**src/rtl/posit_err_monitor_if.sv**
```systemverilog
// Stream and statistics bundle for posit_err_monitor.
// nar_err_cnt exists only when POSIT_ERR_NAR_EN is defined.
interface posit_err_monitor_if #(
    parameter int N     = 8,
    parameter int CNT_W = 17
);
    logic               start;
    logic [CNT_W-1:0]   num_vec;
    logic               in_valid;
    logic [N-1:0]       dut_out;
    logic [N-1:0]       ref_out;
    logic               busy;
    logic               done;
    logic [CNT_W-1:0]   vec_cnt;
    logic [CNT_W-1:0]   err_cnt;
    logic [CNT_W+N-1:0] sum_diff;
    logic [N-1:0]       max_diff;
    logic [CNT_W-1:0]   max_idx;
    logic               first_err_vld;
    logic [CNT_W-1:0]   first_err_idx;
`ifdef POSIT_ERR_NAR_EN
    logic [CNT_W-1:0]   nar_err_cnt;
`endif

    modport master (
        output start, num_vec, in_valid, dut_out, ref_out,
`ifdef POSIT_ERR_NAR_EN
        input  nar_err_cnt,
`endif
        input  busy, done, vec_cnt, err_cnt, sum_diff,
        input  max_diff, max_idx, first_err_vld, first_err_idx
    );

    modport slave (
        input  start, num_vec, in_valid, dut_out, ref_out,
`ifdef POSIT_ERR_NAR_EN
        output nar_err_cnt,
`endif
        output busy, done, vec_cnt, err_cnt, sum_diff,
        output max_diff, max_idx, first_err_vld, first_err_idx
    );
endinterface

```
**src/rtl/posit_err_monitor.sv**
```systemverilog
// Accumulates |dut - ref| error statistics over a run of num_vec posit results.
// Define POSIT_ERR_NAR_EN to treat NaR specially and expose nar_err_cnt.
module posit_err_monitor #(
    parameter int N     = 8,
    parameter int CNT_W = 17
) (
    input logic               clk,
    input logic               rst,
    posit_err_monitor_if.slave bus
);
    typedef enum logic [1:0] {
        IDLE = 2'd0,
        RUN  = 2'd1,
        DONE = 2'd2
    } state_t;

    state_t             state;
    state_t             state_nx;
    logic               take_start;
    logic               accept;
    logic [CNT_W-1:0]   num_q;
    logic [N-1:0]       diff;

    logic [CNT_W-1:0]   vec_cnt;
    logic [CNT_W-1:0]   err_cnt;
    logic [CNT_W+N-1:0] sum_diff;
    logic [N-1:0]       max_diff;
    logic [CNT_W-1:0]   max_idx;
    logic               first_err_vld;
    logic [CNT_W-1:0]   first_err_idx;

`ifdef POSIT_ERR_NAR_EN
    localparam logic [N-1:0] NAR = {1'b1, {(N-1){1'b0}}};
    logic               nar_one;
    logic [CNT_W-1:0]   nar_err_cnt;

    assign bus.nar_err_cnt = nar_err_cnt;
`endif

    always_comb begin
        if (bus.ref_out > bus.dut_out)
            diff = bus.ref_out - bus.dut_out;
        else
            diff = bus.dut_out - bus.ref_out;
`ifdef POSIT_ERR_NAR_EN
        nar_one = 1'b0;
        // A lone NaR is a hard error: pin it to the worst possible distance
        if ((bus.dut_out == NAR) && (bus.ref_out == NAR)) begin
            diff = '0;
        end else if ((bus.dut_out == NAR) || (bus.ref_out == NAR)) begin
            diff    = '1;
            nar_one = 1'b1;
        end
`endif
    end

    always_ff @(posedge clk or posedge rst) begin
        if (rst)
            state <= IDLE;
        else
            state <= state_nx;
    end

    always_comb begin
        state_nx   = state;
        take_start = 1'b0;
        accept     = 1'b0;
        unique case (state)
            IDLE, DONE: begin
                if (bus.start) begin
                    take_start = 1'b1;
                    state_nx   = (bus.num_vec == '0) ? DONE : RUN;
                end
            end
            RUN: begin
                if (bus.in_valid) begin
                    accept = 1'b1;
                    if (vec_cnt == (num_q - CNT_W'(1)))
                        state_nx = DONE;
                end
            end
            default: state_nx = IDLE;
        endcase
    end

    always_ff @(posedge clk or posedge rst) begin
        if (rst) begin
            num_q         <= '0;
            vec_cnt       <= '0;
            err_cnt       <= '0;
            sum_diff      <= '0;
            max_diff      <= '0;
            max_idx       <= '0;
            first_err_vld <= 1'b0;
            first_err_idx <= '0;
`ifdef POSIT_ERR_NAR_EN
            nar_err_cnt   <= '0;
`endif
        end else if (take_start) begin
            num_q         <= bus.num_vec;
            vec_cnt       <= '0;
            err_cnt       <= '0;
            sum_diff      <= '0;
            max_diff      <= '0;
            max_idx       <= '0;
            first_err_vld <= 1'b0;
            first_err_idx <= '0;
`ifdef POSIT_ERR_NAR_EN
            nar_err_cnt   <= '0;
`endif
        end else if (accept) begin
            vec_cnt  <= vec_cnt + CNT_W'(1);
            sum_diff <= sum_diff + {{CNT_W{1'b0}}, diff};
            if (diff != '0) begin
                err_cnt <= err_cnt + CNT_W'(1);
                if (!first_err_vld) begin
                    first_err_vld <= 1'b1;
                    first_err_idx <= vec_cnt;
                end
            end
            // Strict compare so ties keep the earliest index
            if (diff > max_diff) begin
                max_diff <= diff;
                max_idx  <= vec_cnt;
            end
`ifdef POSIT_ERR_NAR_EN
            if (nar_one)
                nar_err_cnt <= nar_err_cnt + CNT_W'(1);
`endif
        end
    end

    assign bus.busy          = (state == RUN);
    assign bus.done          = (state == DONE);
    assign bus.vec_cnt       = vec_cnt;
    assign bus.err_cnt       = err_cnt;
    assign bus.sum_diff      = sum_diff;
    assign bus.max_diff      = max_diff;
    assign bus.max_idx       = max_idx;
    assign bus.first_err_vld = first_err_vld;
    assign bus.first_err_idx = first_err_idx;
endmodule

```
**src/flat_wrapper.sv**
```systemverilog
// flat-port wrapper written by rule: the top's interface ports become plain ports
module posit_err_monitor_flat 
#(
    parameter int N     = 8,
    parameter int CNT_W = 17
)
  (clk, rst, bus_start, bus_num_vec, bus_in_valid, bus_dut_out, bus_ref_out, bus_busy, bus_done, bus_vec_cnt, bus_err_cnt, bus_sum_diff, bus_max_diff, bus_max_idx, bus_first_err_vld, bus_first_err_idx);
  posit_err_monitor_if #(.N(N), .CNT_W(CNT_W)) bus_i ();
  input logic clk;
  input logic rst;
  input wire logic [$bits(bus_i.start)-1:0] bus_start;
  input wire logic [$bits(bus_i.num_vec)-1:0] bus_num_vec;
  input wire logic [$bits(bus_i.in_valid)-1:0] bus_in_valid;
  input wire logic [$bits(bus_i.dut_out)-1:0] bus_dut_out;
  input wire logic [$bits(bus_i.ref_out)-1:0] bus_ref_out;
  output wire logic [$bits(bus_i.busy)-1:0] bus_busy;
  output wire logic [$bits(bus_i.done)-1:0] bus_done;
  output wire logic [$bits(bus_i.vec_cnt)-1:0] bus_vec_cnt;
  output wire logic [$bits(bus_i.err_cnt)-1:0] bus_err_cnt;
  output wire logic [$bits(bus_i.sum_diff)-1:0] bus_sum_diff;
  output wire logic [$bits(bus_i.max_diff)-1:0] bus_max_diff;
  output wire logic [$bits(bus_i.max_idx)-1:0] bus_max_idx;
  output wire logic [$bits(bus_i.first_err_vld)-1:0] bus_first_err_vld;
  output wire logic [$bits(bus_i.first_err_idx)-1:0] bus_first_err_idx;
  assign bus_i.start = bus_start;
  assign bus_i.num_vec = bus_num_vec;
  assign bus_i.in_valid = bus_in_valid;
  assign bus_i.dut_out = bus_dut_out;
  assign bus_i.ref_out = bus_ref_out;
  assign bus_busy = bus_i.busy;
  assign bus_done = bus_i.done;
  assign bus_vec_cnt = bus_i.vec_cnt;
  assign bus_err_cnt = bus_i.err_cnt;
  assign bus_sum_diff = bus_i.sum_diff;
  assign bus_max_diff = bus_i.max_diff;
  assign bus_max_idx = bus_i.max_idx;
  assign bus_first_err_vld = bus_i.first_err_vld;
  assign bus_first_err_idx = bus_i.first_err_idx;
  posit_err_monitor #(.N(N), .CNT_W(CNT_W)) u_core (.clk(clk), .rst(rst), .bus(bus_i));
endmodule
```
**config.mk**
```make
export PLATFORM = asap7
export DESIGN_NAME = posit_err_monitor_flat
export DESIGN_NICKNAME = d
export VERILOG_FILES = /design/src/rtl/posit_err_monitor_if.sv /design/src/rtl/posit_err_monitor.sv /design/src/flat_wrapper.sv
export SDC_FILE = /design/constraint.sdc
export NUM_CORES = 1
export LEC_CHECK = 0
export ABC_AREA = 1
export ABC_CLOCK_PERIOD_IN_PS = 917
export BUFFER_PORTS_ARGS = -buffer_cell BUFx2_ASAP7_75t_R
export CAP_MARGIN = 5
export CORE_MARGIN = 1
export CORE_UTILIZATION = 30
export CORNER = BC
export CTS_BUF_LIST = BUFx8_ASAP7_75t_R
export DETAILED_ROUTE_END_ITERATION = 8
export GPL_TIMING_DRIVEN = 0
export HOLD_SLACK_MARGIN = 12.0
export PLACE_DENSITY = 0.59
export REMOVE_ABC_BUFFERS = 1
export SETUP_SLACK_MARGIN = 10.0
export SLEW_MARGIN = 40
export SYNTH_ARGS = -nofsm -noshare
export SYNTH_HDL_FRONTEND = slang
export SYNTH_SLANG_ARGS = --single-unit
```
**constraint.sdc**
```tcl
# times in ps, capacitances in fF
create_clock -name clk -period 917 [get_ports clk]
set_input_delay 183.4 -clock clk [delete_from_list [all_inputs] [get_ports clk]]
set_output_delay 183.4 -clock clk [all_outputs]
set_load 1 [all_outputs]
```
==> results.md, run 1 <==
- The die is 22.16 um tall.
- The clock skew is 9.904 ps.
- The post-synthesis to final-layout area growth is 20.17%.
- The total overflow left after global routing is 0.
- The initial utilization of the core area, before any placement, comes to 30.37%.
- The cell at the slowest stage of the critical path is OAI21x1.
- The number of standard cells after synthesis is 947.
- The worst ir drop on vdd is 1.286 mV.
- The worst setup path is captured at a flip-flop.
- The number of gates given a new drive strength after cts is 0.
- TritonCTS built the clock tree.
- In this run the power spent charging and discharging nets is 0.0003040 W.
- The largest fanout on the critical path is 10.
- Buffers inserted to repair hold after CTS numbered 0.
- Counting flops and latches in the post-synthesis netlist gives 121.
- Walking the worst path, the cells encountered are BUFx2 -> INVx1 -> NAND2x1 -> INVx1 -> FAx1 -> INVx1 -> NOR2x1 -> OAI21x1 -> OAI21x1 -> NAND2x2 -> NAND2x1 -> NAND2x1 -> INVx1 -> OA22x2 -> OAI21x1 -> AOI21x1 -> NOR2x1 -> OAI21x1 -> BUFx6f -> BUFx6f -> OAI21x1.
- The initialized floorplan defines 74 standard-cell rows.
- The buffers inserted during post-CTS setup optimization is 0.
- The most common library cell in the layout ignoring fill and taps is INVx1.
- In this run the critical register-to-register path is launched from u_core.state[0]$_DFFE_PP0P_.
- The clock passes through at most 2 buffers.
- The layout cell share with drive strength beyond 1 is 24.51%.
- The via count of the first global-routing pass is 8426.
- The count of buffers added on input and output ports is 140.
- The width of the die is 22.16 um.
- The power share of the sequential group is 32.0%.
- The congestion estimate from routability-driven global placement came to 0.5582.
- The count of final max-slew check failures is 0.
- The routed wire length per instance is 1.985 um.
- The primary flip-flop cell chosen by synthesis mapping is DFFASRHQNx1.
- The final core area utilization is 36.49%.
- Of all flip-flops after synthesis, the portion carrying an async set or reset was 100.0%.
- The post-synthesis average cell area is 0.1287 um2.
- For this run, design rule violations remaining after detail routing come to 0.
- For hold timing, the worst endpoint is u_core.bus.max_idx[9]$_DFFE_PP0P_.
- For the worst setup path, the data arrival time is 552 ps.
- The critical path startpoint category is a primary input.
- The final layout contains routed wiring with a total length of 2715 um.
- The wire length of the first global-routing pass is 4281 um.
- After clock tree synthesis, the clock-pin slew on the worst setup and hold paths is 14 ps.
- In this design, the stage delay of the slowest critical-path cell is 32 ps.
- The initial DRC count is 83.
- The minimum clock period is 513.3 ps.
- On the critical path the largest part of the delay comes from buffers and inverters.
- The portion of total power attributed to combinational logic is 42.1%.
- The critical path buffer and inverter count is 7.
- The share of the yosys chip area belonging to registers is 37.63%.
- The timing-limited maximum frequency is 1948 MHz.
- CTS built an H-tree with a depth of 4.
- The buffer cell driving the clock tree root is BUFx8.
- The number of cells traversed by the worst register-to-register path is 7.
- Setup slack on the worst reg-to-reg path comes out at 551 ps.
- The clock network fraction of design power is 25.9%.
- The flow ran to the end, and the final reports show no timing, DRC or antenna violations.
- In this run the tightest slew margin relative to its limit is 54.85%.
- The later pin in the worst-skew pair is clocked with a latency of 56 ps.
- The detail route stage leaves a number of antenna-violating nets equal to 0.
- The type of the worst setup path is primary input to flip-flop.
- The worst flop-to-flop path endpoint is u_core.bus.max_idx[2]$_DFFE_PP0P_.
- The net count of the finished layout is 1247.
- The number of antenna cells inserted is 0.
- In this run the static leakage power is 85.52 nW.
- Of the total power, the share spent switching nets is 41.25%.
- For this run, the number of Yosys warnings is 1.
- In the global route stage, overall resource usage came out at 6.957%.
- In this run the most critical hold path is launched from u_core.bus.max_idx[9]$_DFFE_PP0P_.
- Leaving out fill and tap cells, the most frequent cells in the layout are 167 x INVx1, 140 x BUFx2, 127 x NOR2x1, 121 x DFFASRHQNx1, 121 x TIEHIx1.
- The number of hold violations in the final report came to 0.
- The floorplan step defined a die boundary enclosing 490.9 um2.
- The pin count of the biggest net entering global routing is 62.
- The internal power of the cells totals 0.0004329 W.
- The number of top-level design ports is 141.
- The first detailed-routing pass ran for 5 iterations.
- The classification of the worst-slack hold path is flip-flop to flip-flop.
- For the pin with the worst max-slew slack, the measured transition is 144.5 ps.
- Power spread over the standard cell area amounts to 5032 mW/mm2.
- After floorplanning, the core was sized to cover 401.4 um2.
- The via density per instance is 6.401.
- The cell that appears most often on the critical path is OAI21x1.
- Setup repair after global routing left no endpoint under its margin.
- Counting instances, the worst hold path has a depth of 1.
- The cell area that synthesis handed to floorplanning was 121.9 um2.
- The total clock buffers created by CTS is 17.
- For the worst setup path, the data required time is 956 ps.
- The number of vias in the routed layout is 8756.
- The CTS sink count is 121.
- Detailed placement finished with a half-perimeter wire length of 2130 um.
- The final critical path takes up 55.97% of the cycle.
- The number of unique standard cell types used by synthesis is 35.
- The count of max-cap constraint violations is 0.
- Setup total negative slack on the finished layout was measured at 0 ps.
- The count of endpoints failing setup in the final report is 0.
-- how the worst max path moves through the flow --
| stage | start | to | slack (ps) | depth (start not counted) |
|---|---|---|---|---|
| 6_report | bus_ref_out[0] | u_core.bus.max_idx[2]$_DFFE_PP0P_ | 404 | 21 |
| 5_1_grt | bus_ref_out[0] | u_core.bus.max_idx[2]$_DFFE_PP0P_ | 389 | 21 |
| 4_1_cts | bus_ref_out[0] | u_core.bus.max_idx[2]$_DFFE_PP0P_ | 407 | 21 |
| 3_5_place_dp | bus_ref_out[0] | u_core.bus.max_idx[2]$_DFFE_PP0P_ | 353 | 21 |
| 3_3_place_gp | bus_start | u_core.bus.max_idx[4]$_DFFE_PP0P_ | 194 | 5 |
| 2_1_floorplan | bus_start | u_core.bus.max_diff[0]$_DFFE_PP0P_ | 365 | 4 |
-- worst reg2reg max path, delay by kind of cell (launching register included) --
family          cells  stage delay, ps
flops               1              61
simple gates        1              62
compound gates      2              61
buf+inv             4             174
-- power groups by stage --
stage          Clock, W  Sequential [W]  Combinational, W
6_report       0.000191        0.000236          0.000311
5_1_grt        0.000201        0.000238          0.000328
4_1_cts        0.000194        0.000236          0.000313
3_5_place_dp          0        0.000240          0.000312
3_3_place_gp          0        0.000242          0.000308
2_1_floorplan         0        0.000238          0.000250
-- synth_stat cells, drive strengths merged (5+ instances only) --
master,number,area [um2]
AO21,60,5.249
XOR2,45,7.217
NOR3,6,0.9623
AND3,42,3.674
OR2,6,0.5249
OAI21,74,8.631
NAND2,107,9.594
INV,169,7.421
AND2,19,1.662
DFFASRHQN,121,45.87
NOR2,132,11.84
AO32,14,1.633
OR4,5,0.5103
AOI21,46,5.365
XNOR2,7,1.123
BUF,27,2.158
AND5,6,0.6998
NAND3,10,1.604
OA21,24,2.449
-- per-stage QoR --
| step | worst slack (ps) | instance area [um2] | hold slack [ps] | instances | total power, W |
|---|---|---|---|---|---|
| floorplan | 364.8 | 125.0 | 36.98 | 1040 | 0.0004874 |
| global placement | 194.2 | 139.5 | 38.06 | 1328 | 0.0005506 |
| detailed placement | 353.2 | 141.2 | 38.22 | 1334 | 0.0005514 |
| CTS | 406.7 | 146.2 | 38.43 | 1366 | 0.0007431 |
| global route | 389.1 | 146.5 | 39.23 | 1368 | 0.0007672 |
| finish | 403.7 | 146.5 | 38.13 | 1368 | 0.0007370 |
-- per-layer routing --
metal	GRT usage (%)	wire, um	up-vias
M7	0	0	-
M6	0	0	0
M5	2.149	86	0
M4	2.052	166	87
M3	14.42	1362	351
M2	15.32	1101	4891
M1	-	-	3427
-- cells by family after synthesis --
logic type	count (synthesis)	synth area share [%]
other	1	0.03589
adder cells (fa/ha/maj)	7	0.9330
buffers and inverters	196	7.859
XOR/XNOR	52	6.842
AO/OA/AOI/OAI	229	20.49
AND/OR/NAND/NOR	341	26.21
flip-flops	121	37.63
-- registers in the layout (all words and copies together), names as in the netlist --
name	cells
u_core.bus.max_diff	8
u_core.bus.max_idx	17
u_core.bus.err_cnt	17
u_core.state	2
u_core.bus.first_err_idx	17
u_core.bus.vec_cnt	17
u_core.bus.sum_diff	25
u_core.bus.first_err_vld	1
u_core.num_q	17
-- final cells by class --
type / count / area (um2)
clock buffers: 17 / 2.974
clock inverters: 15 / 2.012
fillers: 2069 / 254.9
inverters: 169 / 7.465
multi-input cells: 629 / 66.47
flip-flops and latches: 121 / 45.87
well taps: 148 / 4.316
tie cells: 121 / 5.293
repair buffers: 148 / 12.07
No activity file was read; power rests on OpenSTA's default activity.
==> run 2, diff against run 1 <==
--- a/config.mk
+++ b/config.mk
@@ -6,7 +6,7 @@
 export NUM_CORES = 1
 export LEC_CHECK = 0
 export ABC_AREA = 1
-export ABC_CLOCK_PERIOD_IN_PS = 917
+export ABC_CLOCK_PERIOD_IN_PS = 450
 export BUFFER_PORTS_ARGS = -buffer_cell BUFx2_ASAP7_75t_R
 export CAP_MARGIN = 5
 export CORE_MARGIN = 1
@@ -16,7 +16,7 @@
 export DETAILED_ROUTE_END_ITERATION = 8
 export GPL_TIMING_DRIVEN = 0
 export HOLD_SLACK_MARGIN = 12.0
-export PLACE_DENSITY = 0.59
+export PLACE_DENSITY = 0.61
 export REMOVE_ABC_BUFFERS = 1
 export SETUP_SLACK_MARGIN = 10.0
 export SLEW_MARGIN = 40
==> constraint.sdc (replaced) <==
# times in ps, capacitances in fF
create_clock -name clk -period 450 [get_ports clk]
set_input_delay 90 -clock clk [delete_from_list [all_inputs] [get_ports clk]]
set_output_delay 90 -clock clk [all_outputs]
set_load 1 [all_outputs]
==> run 2 against run 1 <==
Against the previous run: combinational power is 100% higher; sequential share of layout area about the same; worst hold slack improved by 0.23 ps; clock power increased by 110%; clock-buffer cell count unchanged; utilization is essentially flat.
==> results.md, run 2 (synthesis gave the netlist of run 1 again) <==
- The run finished with clean final reports.
- The floorplan has 74 rows.
- In this run the vertical extent of the chip is 22.16 um.
- The total power density per cell area is 10280 mW/mm2.
- Summed over all nets, wire length on M3 after detailed routing comes to 1376 um.
- The number of hold violations in the final report is 0.
- The total congestion overflow after global routing is 0.
- STA puts the critical path data arrival time at 459 ps.
- The first-pass iteration count of the detailed router is 3.
- The H-tree depth is 4.
- The required time at the worst-slack endpoint is 484 ps.
- Cells with a size suffix above 1 make up 24.51% of the layout.
- The uppermost layer routed is M5.
- The last weighted congestion value of the routability-driven placer is 0.5611.
- Summed over all nets, wire length on M4 after detailed routing comes to 200 um.
- Clock tree synthesis found a total of 121 sinks.
- The worst setup path is captured at a flip-flop.
- The number of nets still failing antenna checks after routing is 0.
- The number of gates given a new drive strength after cts is 0.
- The via count of the first global-routing pass is 8375.
- Summing all placed instances gives a cell area of 141.2 um2.
- The library cell used most frequently in the layout, excluding fill and tap cells, is INVx1.
- The number of hold-repair buffers added at the cts stage is 0.
- Static timing analysis puts the maximum clock frequency at 2353 MHz.
- The first global-routing pass estimated 4265 um of wire.
- In this run the post-CTS setup repair buffer count came out at 0.
- The routed wire length per instance is 1.993 um.
- At the placement stage, the worst setup path has a slack of -20.62 ps.
- The routed design has 2726 um of wire.
- The finished cells cover 146.5 um2.
- The minimum clock period is 425.1 ps.
- TritonCTS built the clock tree.
- The count of max-cap constraint violations is 0.
- Setup repair after global routing left no endpoint under its margin.
- The number of top-level design ports is 141.
- CTS placed an instance of BUFx8 at the clock tree root.
- The clock passes through at most 2 buffers.
- The core region is 401.4 um2.
- The routed length on M2 is 1058 um.
- Setup violations remaining at the end of the flow were counted as 0.
- The number of buffers added on ports is 140.
- Across all register-to-register paths, the minimum setup slack is 102 ps.
- The width of the die is 22.16 um.
- The via density per instance is 6.420.
- The initial DRC count is 145.
- The HPWL after detailed placement is 2146 um.
- After clock tree synthesis, the clock-pin slew on the worst setup and hold paths is 13 ps.
- The headroom to the max-slew limit is 52.32%.
- STA classifies the critical path startpoint as a primary input.
- The largest fanout on the critical path is 10.
- Entering global routing, the biggest net connects 62 pins.
- The later-pin clock latency in the skew report is 51 ps.
- The number of antenna diodes in the final layout is 0.
- Relative to the synthesized area, the layout overhead comes to 20.22%.
- Across the routed clock network, the largest skew measured is 4.340 ps.
- Across the VDD grid, the largest voltage drop is 2.425 mV.
- The register with the most flip-flops in the layout has 25 of them.
- The number of inserted filler cells in the final layout is 2060.
- At the end of the flow, the number of nets in the layout was 1247.
- For this design the static power due to leakage is 85.57 nW.
- In the global route stage, overall resource usage came out at 6.923%.
- The largest register by flop count is u_core.bus.sum_diff.
- The total clock buffers created by CTS is 17.
- In the layout the commonest cells are 167 x INVx1, 140 x BUFx2, 127 x NOR2x1, 121 x DFFASRHQNx1, 121 x TIEHIx1.
- The worst setup path is of the primary input to flip-flop kind.
- The starting density of the core is 30.37%.
- In this run the worst hold path is classified as flip-flop to flip-flop.
- The remaining routing DRC violations is 0.
- The pin slew with the least headroom to its limit is 152.6 ps.
- The worst path meets setup with 24.93 ps of slack.
- Of the available clock period, the critical path in the final layout requires 94.46%.
- The full die area is 490.9 um2.
- The final route contains 8782 vias.
- The count of final max-slew check failures is 0.
-- run 2: final timing paths --
path / from / end / depth (start not counted)
max: bus_ref_out[0] / u_core.bus.max_idx[4]$_DFFE_PP0P_ / 21
min: u_core.bus.max_idx[1]$_DFFE_PP0P_ / u_core.bus.max_idx[1]$_DFFE_PP0P_ / 1
max reg2reg: u_core.state[0]$_DFFE_PP0P_ / u_core.bus.err_cnt[14]$_DFFE_PP0P_ / 10
min reg2reg: u_core.bus.max_idx[1]$_DFFE_PP0P_ / u_core.bus.max_idx[1]$_DFFE_PP0P_ / 1
max in group asynchronous: rst / u_core.bus.vec_cnt[4]$_DFFE_PP0P_ / 4
min in group asynchronous: rst / u_core.bus.err_cnt[8]$_DFFE_PP0P_ / 2
-- run 2: cell type report --
| class | count | area (um2) | share of cell area [%] |
|---|---|---|---|
| Multi-Input combinational cell | 629 | 66.47 | 45.36 |
| Sequential cell | 121 | 45.87 | 31.30 |
| Timing Repair Buffer | 148 | 12.07 | 8.239 |
| Inverter | 169 | 7.465 | 5.095 |
| Tie cell | 121 | 5.293 | 3.612 |
| Tap cell | 148 | 4.316 | 2.945 |
| Clock buffer | 17 | 2.974 | 2.030 |
| Clock inverter | 15 | 2.070 | 1.413 |
-- run 2: power by group --
group          switching (W)  internal, W  leakage (nW)
sequential         0.0000641     0.000416          14.5
combinational       0.000360     0.000273          67.4
clock               0.000199     0.000194          3.71
-- run 2: stage by stage --
step / hold slack (ps) / std cells / total power, W / util [%] / TNS, ps
finish: 38.36 / 1368 / 0.001507 / 36.51 / 0
global route: 39.07 / 1368 / 0.001569 / 36.51 / 0
CTS: 38.58 / 1366 / 0.001520 / 36.44 / 0
detailed placement: 38.15 / 1334 / 0.001124 / 35.18 / -259.5
global placement: 38.15 / 1328 / 0.001122 / 34.76 / -5460
floorplan: 36.98 / 1040 / 0.0009932 / - / -220.4
-- run 2: critical path: stages --
cell and delay [ps]:
BUFx2 12, INVx1 7, NAND2x1 12, INVx1 16, FAx1 21, INVx1 17, NOR2x1 13, OAI21x1 11
OAI21x1 17, NAND2x2 26, NAND2x1 11, NAND2x1 25, INVx1 20, OA22x2 23, OAI21x1 6, AOI21x1 9
NOR2x1 16, OAI21x1 29, BUFx6f 29, BUFx6f 21, OAI21x1 11
-- run 2: layer usage --
layer	GRT usage, %	vias up
M5	2.273	0
M1	-	3427
M3	14.32	374
M6	0	0
M2	14.84	4887
M4	2.387	94
M7	0	-
==> run 3, diff against run 2 <==
--- a/config.mk
+++ b/config.mk
@@ -9,6 +9,7 @@
 export ABC_CLOCK_PERIOD_IN_PS = 450
 export BUFFER_PORTS_ARGS = -buffer_cell BUFx2_ASAP7_75t_R
 export CAP_MARGIN = 5
+export CORE_ASPECT_RATIO = 0.75
 export CORE_MARGIN = 1
 export CORE_UTILIZATION = 30
 export CORNER = BC
==> run 3 against run 2 <==
Against the previous run: clock skew down 0.79 ps; worst hold slack worse by 0.18 ps; largest power group unchanged; wire length grew 5.1%; utilization shrank 0.12 points; clock power is 2% lower; critical endpoint is now u_core.bus.max_idx[6]$_DFFE_PP0P_; global-route usage grew 0.13 points; critical path type unchanged; register-to-register slack got worse by 41 ps; die area grew 0.18%.
==> results.md, run 3 (synthesis gave the netlist of run 1 again) <==
- The flow ran to the end, and the final reports show no timing, DRC or antenna violations.
- Clock-pin slew was measured on the worst setup and hold paths at 12 ps.
- The headroom to the max-slew limit is 45.20%.
- The least setup slack across all paths after layout is 25.23 ps.
- Clock tree synthesis selected as its root buffer the cell BUFx8.
- Signal routing reaches up to M5.
- Once detail routing completed, the nets flagged for antenna violations numbered 0.
- The clock period could shrink to 424.8 ps.
- The number of antenna diodes in the final layout is 0.
- The via density per instance is 6.682.
- The via count of the first global-routing pass is 8076.
- The startpoint of the worst setup timing path is bus_ref_out[0].
- The first global-routing pass estimated 4360 um of wire.
- The cell-internal power is 0.0008894 W.
- The number of top-level design ports is 141.
- In the routed design, unresolved DRC markers number 0.
- The full die area is 491.8 um2.
- Of the total power, the clock network draws 25.5%.
- The total congestion overflow after global routing is 0.
- The initial DRC count is 155.
- The clock passes through at most 2 buffers.
- Once the floorplan was initialized, standard cells occupied 30.38% of the core.
- The total clock buffers created by CTS is 17.
- Setup repair after global routing left no endpoint under its margin.
- After detailed routing, the wire length on M2 is 1244 um.
- The register with the most flip-flops in the layout has 25 of them.
- The worst flop-to-flop path endpoint is u_core.bus.max_idx[6]$_DFFE_PP0P_.
- The count of endpoints failing setup in the final report is 0.
- Power spread over the standard cell area amounts to 10330 mW/mm2.
- The CTS sink count is 121.
- The layout cell share with drive strength beyond 1 is 24.92%.
- The leakage power of the design is 86.06 nW.
- The ratio of final minimum period to clock period is 94.39%.
- The count of cells in the finished layout, fillers not included, comes to 1352.
- The first-pass iteration count of the detailed router is 4.
- The pin slew with the least headroom to its limit is 175.4 ps.
- The congestion estimate from routability-driven global placement came to 0.5599.
- The post-synthesis to final-layout area growth is 19.80%.
- The number of hold violations in the final report is 0.
- The clock tree from TritonCTS is done.
- In this run the power spent charging and discharging nets is 0.0006192 W.
- The die is 25.28 um wide.
- The half-perimeter wire length after placement is 2231 um.
- The routed design has 2864 um of wire.
- The routed wire length per instance is 2.118 um.
- The cell total after placement is 1315.
- The H-tree depth is 4.
- The setup check on the worst reg-to-reg path leaves a slack of 61 ps.
- The worst ir drop on vdd is 2.706 mV.
- The largest register by flop count is u_core.bus.sum_diff.
- The overall fraction of global-route tracks in use is 7.050%.
- The type of the worst setup path is primary input to flip-flop.
- Along the worst path, the maximum fanout reaches 10.
- The total area inside the core boundary comes to 401.2 um2.
- The timing-limited maximum frequency is 2354 MHz.
- STA puts the critical path data required time at 482 ps.
- The top cell types in the final layout, fill and taps aside, are 166 x INVx1, 140 x BUFx2, 127 x NOR2x1, 121 x DFFASRHQNx1, 121 x TIEHIx1.
- Leaving out fill and tap cells, the most frequent cell in the layout is INVx1.
- The worst setup path is launched from a primary input.
- The portion of total power attributed to combinational logic is 42.6%.
- From bottom edge to top edge, the die measures 19.46 um.
- The count of final max-slew check failures was 0.
- The worst register-to-register path has a depth of 8.
- The critical path data arrival time is 457 ps.
- The wire length on M4 is 265 um.
- The number of nets in the final layout is 1252.
- Prior to clock tree synthesis, the placed netlist has a worst setup slack of -24.17 ps.
- Entering global routing, the biggest net connects 62 pins.
- The later-pin clock latency in the skew report is 48 ps.
- The classification of the worst-slack hold path is flip-flop to flip-flop.
- Wire segments on M3 add up to 1269 um in the final route.
- Across all layers, the routed design uses 9034 vias.
- The capture point of the critical path is u_core.bus.max_idx[6]$_DFFE_PP0P_.
- The critical path capture point type is a flip-flop.
- Max-cap violations in this run came to 0.
- The clock skew is 3.550 ps.
- The number of buffers added on ports is 140.
- The floorplan has 64 rows.
- Sequential cells account for 31.9% of the total power.
- Of the total power, the share spent switching nets is 41.04%.
- In this run the critical register-to-register path is launched from u_core.state[0]$_DFFE_PP0P_.
## run 3: worst max-delay path, stage by stage
cell     delay, ps
BUFx2           13
INVx1            7
NAND2x1         12
INVx1           16
FAx1            23
NAND2x1         18
AOI21x1         17
NAND2x1         16
AOI21x1         25
NAND2x1         31
NAND2x2         15
OA21x2          19
OA21x2          13
OAI21x1         10
AOI21x1         10
NOR2x1          16
OAI21x1         21
BUFx6f          23
BUFx6f          18
BUFx6f          18
OAI21x1         10
## run 3: layer usage
metal	vias up	GRT usage, %
M7	-	0
M6	0	0
M5	0	1.697
M4	100	3.006
M3	473	12.57
M2	5025	17.46
M1	3436	-
## run 3: final cells by class
cell class                      count  area, um2
Timing Repair Buffer              153      12.63
Tap cell                          128      3.732
Fill cell                        2036      255.2
Clock buffer                       18      3.149
Tie cell                          121      5.293
Inverter                          169      7.465
Sequential cell                   121      45.87
Clock inverter                     13      1.356
Multi-Input combinational cell    629      66.53
## run 3: what timing repair did
action	CTS	global route
setup buffers	0	3
setup endpoints to repair	0	7
hold buffers	0	0
resized for setup	0	1
## run 3: worst min path at each step
stage | start | depth (start not counted) | end
after floorplan | u_core.bus.max_idx[3]$_DFFE_PP0P_ | 1 | u_core.bus.max_idx[3]$_DFFE_PP0P_
after detailed placement | u_core.bus.max_idx[2]$_DFFE_PP0P_ | 1 | u_core.bus.max_idx[2]$_DFFE_PP0P_
after global placement | u_core.bus.max_idx[4]$_DFFE_PP0P_ | 1 | u_core.bus.max_idx[4]$_DFFE_PP0P_
final | u_core.bus.max_idx[6]$_DFFE_PP0P_ | 1 | u_core.bus.max_idx[6]$_DFFE_PP0P_
after global routing | u_core.bus.max_idx[6]$_DFFE_PP0P_ | 1 | u_core.bus.max_idx[6]$_DFFE_PP0P_
after CTS | u_core.bus.max_idx[2]$_DFFE_PP0P_ | 1 | u_core.bus.max_idx[2]$_DFFE_PP0P_
## run 3: through the flow
stage          util, %  TNS, ps  instance area (um2)  hold slack, ps  power [W]
6_report         36.39        0                146.0           38.18   0.001509
4_1_cts          36.20        0                145.3           38.47   0.001515
5_1_grt          36.39        0                146.0           39.07   0.001566
2_1_floorplan        -   -220.4                125.0           36.98  0.0009932
3_5_place_dp     35.08   -316.2                140.8           38.22   0.001128
3_3_place_gp     34.62    -5622                138.9           38.00   0.001125
## run 3: power groups by stage
stage | Sequential, W | Combinational, W | Clock (W)
2_1_floorplan | 0.000485 | 0.000509 | 0
3_3_place_gp | 0.000493 | 0.000631 | 0
3_5_place_dp | 0.000488 | 0.000640 | 0
4_1_cts | 0.000481 | 0.000642 | 0.000393
5_1_grt | 0.000485 | 0.000675 | 0.000406
6_report | 0.000481 | 0.000643 | 0.000385
